[src/rtl/tinyml_mem_pkg.sv]
// rtl/tinyml_mem_pkg.sv - shared memory-path widths, store FSM state type and tile sizing helper
package tinyml_mem_pkg;
  localparam int ADDR_WIDTH  = 24;
  localparam int LEN_WIDTH   = 20;
  localparam int TOTAL_WIDTH = 26;

  typedef enum logic [1:0] {
    ST_IDLE,
    ST_WAIT_TILE,
    ST_WRITING,
    ST_DONE
  } store_state_t;

  function automatic int bytes_per_tile(input int tile_width);
    return tile_width / 8;
  endfunction
endpackage

[src/rtl/store_m.sv]
// rtl/store_m.sv - serializes result tiles into byte writes at consecutive memory addresses
// Optional STORE_M_ZERO_PAD_EN: write zeros into the unused tail of the final tile.
module store_m
  import tinyml_mem_pkg::*;
#(
  parameter int TILE_WIDTH = 256,
  parameter int DATA_WIDTH = 8
) (
  input  logic                  clk,
  input  logic                  rst,
  input  logic                  valid_in,
  input  logic [ADDR_WIDTH-1:0] dram_addr,
  input  logic [LEN_WIDTH-1:0]  length,
  input  logic [TILE_WIDTH-1:0] tile_in,
  input  logic                  tile_valid,
  output logic                  tile_ready,
  output logic                  mem_we,
  output logic [ADDR_WIDTH-1:0] mem_addr,
  output logic [7:0]            mem_din,
  output logic                  tile_out,
  output logic                  valid_out,
  output logic                  busy
);
  localparam int NUM_BYTES       = bytes_per_tile(TILE_WIDTH);
  localparam int CNT_W           = (NUM_BYTES > 1) ? $clog2(NUM_BYTES) : 1;
  localparam int BYTES_PER_VALUE = DATA_WIDTH / 8;
  localparam logic [CNT_W-1:0] LAST_BYTE = CNT_W'(NUM_BYTES - 1);

  store_state_t           r_state;
  logic [ADDR_WIDTH-1:0]  r_addr;
  logic [TOTAL_WIDTH-1:0] r_rem;
  logic [TILE_WIDTH-1:0]  r_tile;
  logic [CNT_W-1:0]       r_byte_cnt;
  logic                   r_tile_out;
  logic                   r_valid_out;

  logic [TOTAL_WIDTH-1:0] w_total;
  logic                   w_in_range;
  logic                   w_we;
  logic [7:0]             w_byte;

  assign w_total    = TOTAL_WIDTH'(length) * TOTAL_WIDTH'(BYTES_PER_VALUE);
  assign w_in_range = (r_rem != '0);
  assign w_byte     = r_tile[8*r_byte_cnt +: 8];

`ifdef STORE_M_ZERO_PAD_EN
  assign w_we = (r_state == ST_WRITING);
`else
  assign w_we = (r_state == ST_WRITING) && w_in_range;
`endif

  // Padding slots carry zero data; outside writes the bus idles at zero.
  assign mem_din    = (w_we && w_in_range) ? w_byte : 8'h00;
  assign mem_we     = w_we;
  assign mem_addr   = r_addr;
  assign tile_ready = (r_state == ST_WAIT_TILE);
  assign busy       = (r_state != ST_IDLE);
  assign tile_out   = r_tile_out;
  assign valid_out  = r_valid_out;

  always_ff @(posedge clk) begin
    if (rst) begin
      r_state     <= ST_IDLE;
      r_addr      <= '0;
      r_rem       <= '0;
      r_tile      <= '0;
      r_byte_cnt  <= '0;
      r_tile_out  <= 1'b0;
      r_valid_out <= 1'b0;
    end else begin
      r_tile_out  <= 1'b0;
      r_valid_out <= 1'b0;
      case (r_state)
        ST_IDLE: begin
          if (valid_in) begin
            r_addr  <= dram_addr;
            r_rem   <= w_total;
            r_state <= (w_total == '0) ? ST_DONE : ST_WAIT_TILE;
          end
        end
        ST_WAIT_TILE: begin
          if (tile_valid) begin
            r_tile     <= tile_in;
            r_byte_cnt <= '0;
            r_state    <= ST_WRITING;
          end
        end
        ST_WRITING: begin
          if (w_we)       r_addr <= r_addr + 1'b1;
          if (w_in_range) r_rem  <= r_rem - 1'b1;
          r_byte_cnt <= r_byte_cnt + 1'b1;
          if (r_byte_cnt == LAST_BYTE) begin
            r_tile_out <= 1'b1;
            if (r_rem > TOTAL_WIDTH'(1)) begin
              r_state <= ST_WAIT_TILE;
            end else begin
              r_state     <= ST_DONE;
              r_valid_out <= 1'b1;
            end
          end
        end
        ST_DONE: begin
          // Exit from WRITING already raised valid_out; the empty-transfer path raises it here instead.
          r_valid_out <= !r_valid_out;
          r_state     <= ST_IDLE;
        end
        default: r_state <= ST_IDLE;
      endcase
    end
  end
endmodule

[config.mk]
export PLATFORM = ihp-sg13g2
export DESIGN_NAME = store_m
export DESIGN_NICKNAME = d
export VERILOG_FILES = /design/src/rtl/tinyml_mem_pkg.sv /design/src/rtl/store_m.sv
export SDC_FILE = /design/constraint.sdc
export NUM_CORES = 1
export LEC_CHECK = 0
export BUFFER_PORTS_ARGS = -buffer_cell sg13g2_buf_2
export CAP_MARGIN = 20
export CORE_MARGIN = 24
export CORE_UTILIZATION = 30
export CTS_CLUSTER_DIAMETER = 120
export DETAILED_ROUTE_END_ITERATION = 8
export PLACE_DENSITY = 0.55
export SYNTH_ARGS = -nofsm -noshare
export SYNTH_HDL_FRONTEND = slang
export SYNTH_SLANG_ARGS = --single-unit
export TNS_END_PERCENT = 1
[constraint.sdc]
create_clock -name clk -period 1.86 [get_ports clk]
set_input_delay 0.372 -clock clk [delete_from_list [all_inputs] [get_ports clk]]
set_output_delay 0.372 -clock clk [all_outputs]
set_load 0.02 [all_outputs]
[ihp-sg13g2_excerpts/config.mk]
# Some lines of ihp-sg13g2/config.mk
# The design's config.mk overrides what is set with ?=.
export DONT_USE_CELLS += \
sg13g2_lgcp_1 \
sg13g2_sighold \
sg13g2_slgcp_1 \
sg13g2_dfrbp_2
export CORE_MARGIN ?= 17.5
export PLACE_DENSITY ?= 0.65
export MIN_ROUTING_LAYER    ?= Metal2
export MAX_ROUTING_LAYER    ?= Metal5
[ihp-sg13g2_excerpts/tech.lef]
# Some lines of ihp-sg13g2/lef/sg13g2_tech.lef
LAYER Metal1
  TYPE ROUTING ;
  DIRECTION HORIZONTAL ;
  PITCH 0.42 ;
  WIDTH 0.16 ;
END Metal1
LAYER Metal2
  TYPE ROUTING ;
  DIRECTION VERTICAL ;
  PITCH 0.48 ;
  WIDTH 0.20 ;
END Metal2
LAYER Metal3
  TYPE ROUTING ;
  DIRECTION HORIZONTAL ;
  PITCH 0.42 ;
  WIDTH 0.20 ;
END Metal3
LAYER Metal4
  TYPE ROUTING ;
  DIRECTION VERTICAL ;
  PITCH 0.48 ;
  WIDTH 0.20 ;
END Metal4
LAYER Metal5
  TYPE ROUTING ;
  DIRECTION HORIZONTAL ;
  PITCH 0.42 ;
  WIDTH 0.20 ;
END Metal5
# Some lines of ihp-sg13g2/lef/sg13g2_stdcell.lef
SITE CoreSite
  CLASS CORE ;
  SIZE 0.48 BY 3.78 ;
END CoreSite
[ihp-sg13g2_excerpts/setRC.tcl]
# Some lines of ihp-sg13g2/setRC.tcl
# kohm/um and pF/um, for estimates until the routed wires are extracted.
set_layer_rc -layer Metal2 -resistance 2.53519E-03 -capacitance 1.69121E-04
set_layer_rc -layer Metal3 -resistance 1.54329E-03 -capacitance 1.82832E-04
set_layer_rc -layer Metal4 -resistance 6.31424E-04 -capacitance 1.66454E-04
set_layer_rc -layer Metal5 -resistance 6.84051E-04 -capacitance 8.57431E-05
set_wire_rc -signal -resistance 2.07259E-03 -capacitance 1.73072E-04
set_wire_rc -clock -resistance 2.48603E-03 -capacitance 1.44812E-04
[ihp-sg13g2_excerpts/cells.lib]
/* Excerpt of the cell library that the flow read, with its values unchanged. Cells: for some kinds
   of gate, the type with the most instances after synthesis. It also covers part of the worst setup
   path after layout. Some of that path's arcs have their delay table, in full. The other tables are
   samples, cut to their first index points. Other cells, attributes and tables are omitted. */
/* ihp-sg13g2/lib/sg13g2_stdcell_typ_1p20V_25C.lib */
library (sg13g2_stdcell_typ_1p20V_25C) {
  delay_model : table_lookup;
  capacitive_load_unit (1,pf);
  leakage_power_unit : "1pW";
  time_unit : "1ns";
  voltage_unit : "1V";
  input_threshold_pct_fall : 50;
  input_threshold_pct_rise : 50;
  nom_temperature : 25;
  nom_voltage : 1.2;
  output_threshold_pct_fall : 50;
  output_threshold_pct_rise : 50;
  slew_lower_threshold_pct_fall : 20;
  slew_lower_threshold_pct_rise : 20;
  slew_upper_threshold_pct_fall : 80;
  slew_upper_threshold_pct_rise : 80;
  operating_conditions (sg13g2_stdcell_typ_1p20V_25C) {
    process : 1;
    temperature : 25;
    voltage : 1.2;
  }
  lu_table_template (TIMING_DELAY_7x7ds1) {
    variable_1 : input_net_transition;
    variable_2 : total_output_net_capacitance;
  }
  power_lut_template (passive_POWER_7x1ds1) {
    variable_1 : input_transition_time;
  }
  cell (sg13g2_a21oi_1) {
    area : 9.072;
    cell_leakage_power : 114.477;
    pin (Y) {
      direction : "output";
      function : "!((A1*A2)+B1)";
      max_capacitance : 0.3;
    }
    pin (A1) {
      direction : "input";
      capacitance : 0.00301392;
      rise_capacitance : 0.00298592;
      fall_capacitance : 0.00304192;
    }
    pin (A2) {
      direction : "input";
      capacitance : 0.00304949;
      rise_capacitance : 0.00309582;
      fall_capacitance : 0.00300316;
    }
    pin (B1) {
      direction : "input";
      capacitance : 0.00287829;
      rise_capacitance : 0.0029488;
      fall_capacitance : 0.00280779;
    }
  }
  cell (sg13g2_buf_4) {
    area : 14.5152;
    pin (X) {
      direction : "output";
      function : "A";
      max_capacitance : 1.2;
      timing () {
        related_pin : "A";
        timing_sense : positive_unate;
        timing_type : combinational;
        cell_fall (TIMING_DELAY_7x7ds1) {
          index_1 ("0.0186, 0.0966, 0.174, 0.3294, 0.6408, 1.263, 2.5074");
          index_2 ("0.001, 0.0936, 0.156, 0.2592, 0.432, 0.72, 1.2");
          values ( \
            "0.0624446, 0.126646, 0.162059, 0.219971, 0.3164, 0.47678, 0.744084", \
            "0.0998451, 0.165055, 0.200625, 0.258456, 0.354944, 0.515315, 0.782426", \
            "0.124525, 0.191821, 0.227359, 0.285247, 0.381483, 0.541902, 0.809068", \
            "0.159644, 0.231784, 0.267445, 0.325087, 0.421314, 0.581694, 0.848629", \
            "0.206049, 0.287523, 0.324136, 0.381138, 0.476863, 0.636349, 0.903047", \
            "0.260422, 0.356317, 0.393672, 0.451581, 0.546171, 0.704788, 0.970741", \
            "0.316414, 0.433542, 0.476436, 0.536923, 0.632485, 0.792146, 1.05667" \
          );
        }
      }
    }
    pin (A) {
      direction : "input";
      capacitance : 0.00370215;
      rise_capacitance : 0.0038592;
      fall_capacitance : 0.00354511;
    }
  }
  cell (sg13g2_dfrbpq_1) {
    area : 48.9888;
    cell_leakage_power : 510.516;
    pin (Q) {
      direction : "output";
      function : "IQ";
      max_capacitance : 0.3;
    }
    pin (CLK) {
      direction : "input";
      capacitance : 0.00276968;
      rise_capacitance : 0.00296935;
      fall_capacitance : 0.00253673;
      internal_power () {
        rise_power (passive_POWER_7x1ds1) {
          index_1 ("0.0186, 0.0966");
          values ( \
            "0.0110468, 0.0106605" \
          );
        }
      }
    }
    pin (D) {
      direction : "input";
      capacitance : 0.00141962;
      rise_capacitance : 0.00140953;
      fall_capacitance : 0.00142972;
    }
    pin (RESET_B) {
      direction : "input";
      capacitance : 0.00508666;
      rise_capacitance : 0.00509659;
      fall_capacitance : 0.00507838;
    }
    ff (IQ,IQN) {
      clear : "RESET_B'";
      clocked_on : "CLK";
      next_state : "D";
    }
  }
  cell (sg13g2_dfrbpq_2) {
    area : 50.8032;
    pin (Q) {
      direction : "output";
      function : "IQ";
      max_capacitance : 0.6;
      timing () {
        related_pin : "CLK";
        timing_sense : non_unate;
        timing_type : rising_edge;
        cell_fall (TIMING_DELAY_7x7ds1) {
          index_1 ("0.0186, 0.0966, 0.174, 0.3294, 0.6408, 1.263, 2.5074");
          index_2 ("0.001, 0.0468, 0.078, 0.1296, 0.216, 0.36, 0.6");
          values ( \
            "0.166796, 0.229169, 0.264228, 0.321604, 0.417295, 0.576601, 0.841756", \
            "0.204373, 0.266674, 0.301771, 0.359087, 0.454836, 0.614001, 0.879566", \
            "0.229688, 0.291984, 0.327085, 0.384473, 0.480137, 0.639458, 0.904642", \
            "0.266348, 0.328652, 0.363775, 0.42114, 0.516847, 0.676008, 0.941281", \
            "0.317347, 0.379652, 0.414753, 0.472102, 0.567793, 0.727, 0.992259", \
            "0.386113, 0.448498, 0.483598, 0.540978, 0.636648, 0.795895, 1.06114", \
            "0.47277, 0.535037, 0.570129, 0.627507, 0.723248, 0.882508, 1.14765" \
          );
        }
      }
    }
    pin (CLK) {
      direction : "input";
      capacitance : 0.00277906;
      rise_capacitance : 0.00297907;
      fall_capacitance : 0.00254571;
    }
    pin (D) {
      direction : "input";
      capacitance : 0.00142328;
      rise_capacitance : 0.00141333;
      fall_capacitance : 0.00143324;
    }
    pin (RESET_B) {
      direction : "input";
      capacitance : 0.00513072;
      rise_capacitance : 0.00514108;
      fall_capacitance : 0.00512209;
    }
    ff (IQ,IQN) {
      clear : "RESET_B'";
      clocked_on : "CLK";
      next_state : "D";
    }
  }
  cell (sg13g2_nand2_1) {
    area : 7.2576;
    cell_leakage_power : 81.2456;
    pin (Y) {
      direction : "output";
      function : "!(A*B)";
      max_capacitance : 0.3;
    }
    pin (A) {
      direction : "input";
      capacitance : 0.00288593;
      rise_capacitance : 0.00292764;
      fall_capacitance : 0.00284422;
    }
    pin (B) {
      direction : "input";
      capacitance : 0.00297812;
      rise_capacitance : 0.00309603;
      fall_capacitance : 0.0028602;
    }
  }
  cell (sg13g2_nor3_1) {
    area : 9.072;
    pin (Y) {
      direction : "output";
      function : "!(A+B+C)";
      max_capacitance : 0.3;
      timing () {
        related_pin : "C";
        timing_sense : negative_unate;
        timing_type : combinational;
        cell_fall (TIMING_DELAY_7x7ds1) {
          index_1 ("0.0186, 0.0966, 0.174, 0.3294, 0.6408, 1.263, 2.5074");
          index_2 ("0.001, 0.0234, 0.039, 0.0648, 0.108, 0.18, 0.3");
          values ( \
            "0.0238641, 0.073307, 0.106512, 0.161756, 0.253213, 0.406276, 0.661392", \
            "0.0474234, 0.119443, 0.155677, 0.211543, 0.303687, 0.456569, 0.71159", \
            "0.0598103, 0.153787, 0.196343, 0.257812, 0.352501, 0.50582, 0.760773", \
            "0.0751983, 0.2049, 0.259877, 0.334762, 0.441658, 0.601925, 0.857949", \
            "0.0941247, 0.279164, 0.354322, 0.453758, 0.587643, 0.774778, 1.05012", \
            "0.113784, 0.379457, 0.488376, 0.625412, 0.808695, 1.04882, 1.38001", \
            "0.127289, 0.50184, 0.662337, 0.86494, 1.12072, 1.45502, 1.88945" \
          );
        }
      }
    }
    pin (A) {
      direction : "input";
      capacitance : 0.00301098;
      rise_capacitance : 0.00297013;
      fall_capacitance : 0.00305182;
    }
    pin (B) {
      direction : "input";
      capacitance : 0.00302226;
      rise_capacitance : 0.00301265;
      fall_capacitance : 0.00303188;
    }
    pin (C) {
      direction : "input";
      capacitance : 0.00289876;
      rise_capacitance : 0.00297618;
      fall_capacitance : 0.00282134;
    }
  }
}
# The excerpt's cells in the synthesized netlist
synth_cells_by_type:
  columns: ["lib_cell", "n", "area_um2"]
  rows:
  - ["nand2_1", 553, 4013.5]
  - ["a21oi_1", 335, 3039.1]
  - ["dfrbpq_1", 315, 15431.5]
  - ["nor3_1", 30, 272.2]
  - ["buf_4", 16, 232.2]
  - ["other types (32)", 572, 7472.6]
  - ["total", 1821, 30461.0]

# Cell delays on the worst setup path of the routed design
# Extracted parasitics: loads include the wires, and delays are computed at the effective capacitance, not at the whole load.
layout_path_start:
  kind: "reg2out"
  launch_clk_at_ns: 0.2785
layout_path_arcs:
  columns: ["lib_cell", "arc", "edge_in_out", "input_wire_delay_ns", "in_slew_ns", "fanout", "load_pF", "arc_delay_ns", "out_arrival_ns"]
  rows:
  - ["dfrbpq_2", "CLK->Q", "rise->fall", 0.0000, 0.0252, 4, 0.0308, 0.2104, 0.4889]
  - ["buf_4", "A->X", "fall->fall", 0.0001, 0.0596, 4, 0.0280, 0.1008, 0.5898]
  - ["buf_8", "A->X", "fall->fall", 0.0004, 0.0359, 8, 0.0637, 0.0929, 0.6832]
  - ["mux4_1", "S0->X", "fall->rise", 0.0009, 0.0385, 1, 0.0050, 0.1998, 0.8839]
  - ["nor3_1", "C->Y", "rise->fall", 0.0001, 0.0418, 1, 0.0078, 0.0479, 0.9319]
  - ["nor4_2", "A->Y", "fall->rise", 0.0001, 0.0550, 1, 0.0130, 0.1951, 1.1271]
  - ["a21oi_2", "A1->Y", "rise->fall", 0.0003, 0.1654, 1, 0.0274, 0.1531, 1.2806]
  - ["nor2_2", "B->Y", "fall->rise", 0.0010, 0.1166, 1, 0.0107, 0.0914, 1.3730]
  - ["buf_2", "A->X", "rise->rise", 0.0002, 0.0746, 1, 0.0234, 0.1174, 1.4906]
layout_path_end:
  t_arrival_ns: 1.4909
  required_ns: 1.4880
  setup_slack_ns: -0.0029

==> flow_summary.yaml <==
clock_tree:
  clk_latency_ns: 0.28
  cts_tree: "done"
  cts_root_buffer: "buf_16"
  cts_sinks: 315
  postCtsHoldBufs: 0
  cts_inserted_buffers: 50
  clock_path_buffers: 3
  htreeDepth: 3
  clkTransAtPathRegs_ns: 0.03
timing:
  hold_viol_final: 0
  slew_headroom_pct: 83.5
  setup_viol: 1
  rsz0062_at_grt: "yes"
  drv_fanout: 0
  min_period_ns: 1.86
  tightest_slew_ns: 0.414
  skew_ns: 0.00764
  fin_ws_ns: -0.00291
  slew_violations: 0
  fin_hold_ws_ns: 0.264
  timing.fmax_mhz: 537
  layout_worst_path_cycle_share_pct: 100
  finalSetupTns_ns: -0.00291
layout:
  fillers: 6214
  syn2layout_area_growth_pct: 30.3
  fin_nets: 2911
  final_util_pct: 39.7
  multiInputGateArea_mm2: 0.0132
  diodes: 0
  drive_above_1_share_pct: 20.4
  seqCellArea_mm2: 0.0154
floorplan:
  die_x_um: 367
  start_util_pct: 30.5
  rows: 83
  io_pins: 341
  die_area_mm2: 0.134
  die_height_um: 367
  tap_cells: 0
  core_area_mm2: 0.0998
placement:
  port_buffers: 340
  dp_hpwl_um: 74400
  place.gp.congestion: 0.593
worst_hold_path:
  min_path_type: "in2reg"
global_route:
  grt_pass1_vias: 15915
  antenna_found_initial: 1
  grt_pass1_wl_um: 125000
  overflow: 0
  grt_use_total_pct: 8.35
  grt_max_degree: 9
route:
  post-route-drc-count: 0
  routed_wl_um: 88100
  vias: 14998
  route.metal4.wl_um: 2070
  drt_iter0_drc: 689
  routedLengthmetal2_um: 42600
  vias_per_cell: 5.73
  dr_wl_metal3_um: 43300
  ant_nets: 0
  first_pass_iters: 5
  wl_per_cell_um: 33.7
status:
  violations: "negative setup slack"
  outcome: "finished, violations left"
critical_path:
  cp.arrival_ns: 1.49
  timing_worst_setup_path_type: "reg2out"
  crit_path_start_kind: "flop"
  cp_slowest_cell: "dfrbpq_2"
  critPathTopFamily: "simple AND/OR/NAND/NOR gates"
  end_kind: "primary output"
  worst-path-max-fanout: 8
  crit_path_cell_trace: "buf_4, buf_8, mux4_1, nor3_1, nor4_2, a21oi_2, nor2_2, buf_2"
  cp_slowest_stage_delay_ns: 0.21
  worst-path-buf-inv: 3
  worstPathRequired_ns: 1.49
yosys:
  synth.top_cell.area_share_pct: 50.7
  yosysUniqueCellTypes: 37
  synth_flop_cell: "dfrbpq_1"
  ys_top_cells_by_count: "nand2_1 (553), a21oi_1 (335), dfrbpq_1 (315), buf_2 (79), buf_1 (69)"
  yosys_register_bits: 315
  yosys.area.top_type: "dfrbpq_1"
  syn_avg_cell_area_um2: 16.7
  ys_seq_area_share_pct: 50.7
  synth.cell_area_mm2: 0.0305
  yosys-top-cells-area: "dfrbpq_1 (51%), nand2_1 (13%), a21oi_1 (10%)"
  syn_inst: 1821
  yosys_warnings: 1
  yosysMostFrequentCell: "nand2_1"
power:
  p_leak_nw: 3970
  vdd_drop_max_uv: 21100
  pwr_density_cell_mw_per_mm2: 465
flow_run:
  maxCapViolations: 0
[per-layer routing]
| layer | track usage (%) | part of all wire, % | vias to the layer above |
|---|---|---|---|
| Metal3 | 14.9 | 49 | 303 |
| Metal5 | 0 | 0.061 | - |
| Metal2 | 18.8 | 48 | 6882 |
| Metal4 | 0.0916 | 2.4 | 4 |
| Metal1 | - | - | 7809 |
[flip-flops by register name (all words and copies together) (netlist names)]
| signal | flops |
|---|---|
| r_byte_cnt | 5 |
| tile_out | 1 |
| r_tile | 256 |
| mem_addr | 24 |
| r_state | 2 |
| r_rem | 26 |
| valid_out | 1 |
[layout by cell type, fill, tap and decap left out, drive strengths merged, types with 5 or more instances in the layout]
cell    instances
tiehi         315
nor3           34
mux2            5
and4            5
and2           14
o21ai          58
dfrbpq        315
or2             9
inv            29
a221oi          6
nand2         554
nand2b         20
mux4           68
nor2           65
nor2b          13
nor4           22
and3            6
nand4          12
buf           660
nand3          31
a22oi          25
a21o            9
a21oi         335
[kinds of logic after synthesis]
| family | synth area share, % |
|---|---|
| other | 0.0238 |
| flip-flops | 50.7 |
| AO/OA/AOI/OAI | 13.3 |
| XOR/XNOR | 0.0477 |
| buffers and inverters | 6.56 |
| multiplexers | 8.80 |
| AND/OR/NAND/NOR | 20.6 |
[power breakdown]
group          internal [mW]  switching [mW]
Clock                   4.57            2.24
Combinational          0.830            1.02
Sequential              9.61           0.187
Total                   15.0            3.45
[worst register-to-register path, stage by stage, from the launching register on]
cell and delay, ns:
dfrbpq_2 0.19, nor4_2 0.19, nand3_1 0.18, buf_1 0.11
buf_1 0.07, buf_1 0.06, buf_2 0.07, buf_8 0.07
or4_1 0.28, nand2_2 0.12, buf_2 0.13, o21ai_1 0.07
a21oi_1 0.09
[through the flow]
stage          cell area, um^2  worst slack [ns]  cells  total power [mW]
6_report                 39700          -0.00291   2616              18.5
5_1_grt                  39700            -0.113   2616              19.0
4_1_cts                  39600           -0.0397   2612              18.5
3_5_place_dp             36300            0.0903   2541              11.6
3_3_place_gp             36300            0.0814   2540              11.6
2_1_floorplan            32700             0.197   2135              11.0
[final timing paths]
| path | start | to | slack, ns | cells past startpoint |
|---|---|---|---|---|
| max | r_byte_cnt[0]$_SDFFE_PP0P_ | mem_din[7] | -0.003 | 8 |
| min | tile_in[7] | r_tile[7]$_SDFFE_PP0P_ | 0.26 | 3 |
| max reg2reg | r_rem[10]$_SDFFE_PP0P_ | mem_addr[1]$_SDFFE_PP0P_ | 0.09 | 12 |
| min reg2reg | r_rem[25]$_SDFFE_PP0P_ | r_rem[25]$_SDFFE_PP0P_ | 0.29 | 1 |
[area by class of cell]
class,instances,share of cell area [%]
Tie cell,315,5.76
Inverter,27,0.370
Timing Repair Buffer,601,15.0
Clock inverter,2,0.0411
Clock buffer,59,6.69
Sequential cell,315,38.9
Multi-Input combinational cell,1297,33.2
[timing repair]
item,4_1_cts,5_1_grt
pin swaps,17,10
setup endpoints to repair,9,52
setup buffers,10,5
resized for setup,67,18
(Power assumes the default switching activity.)
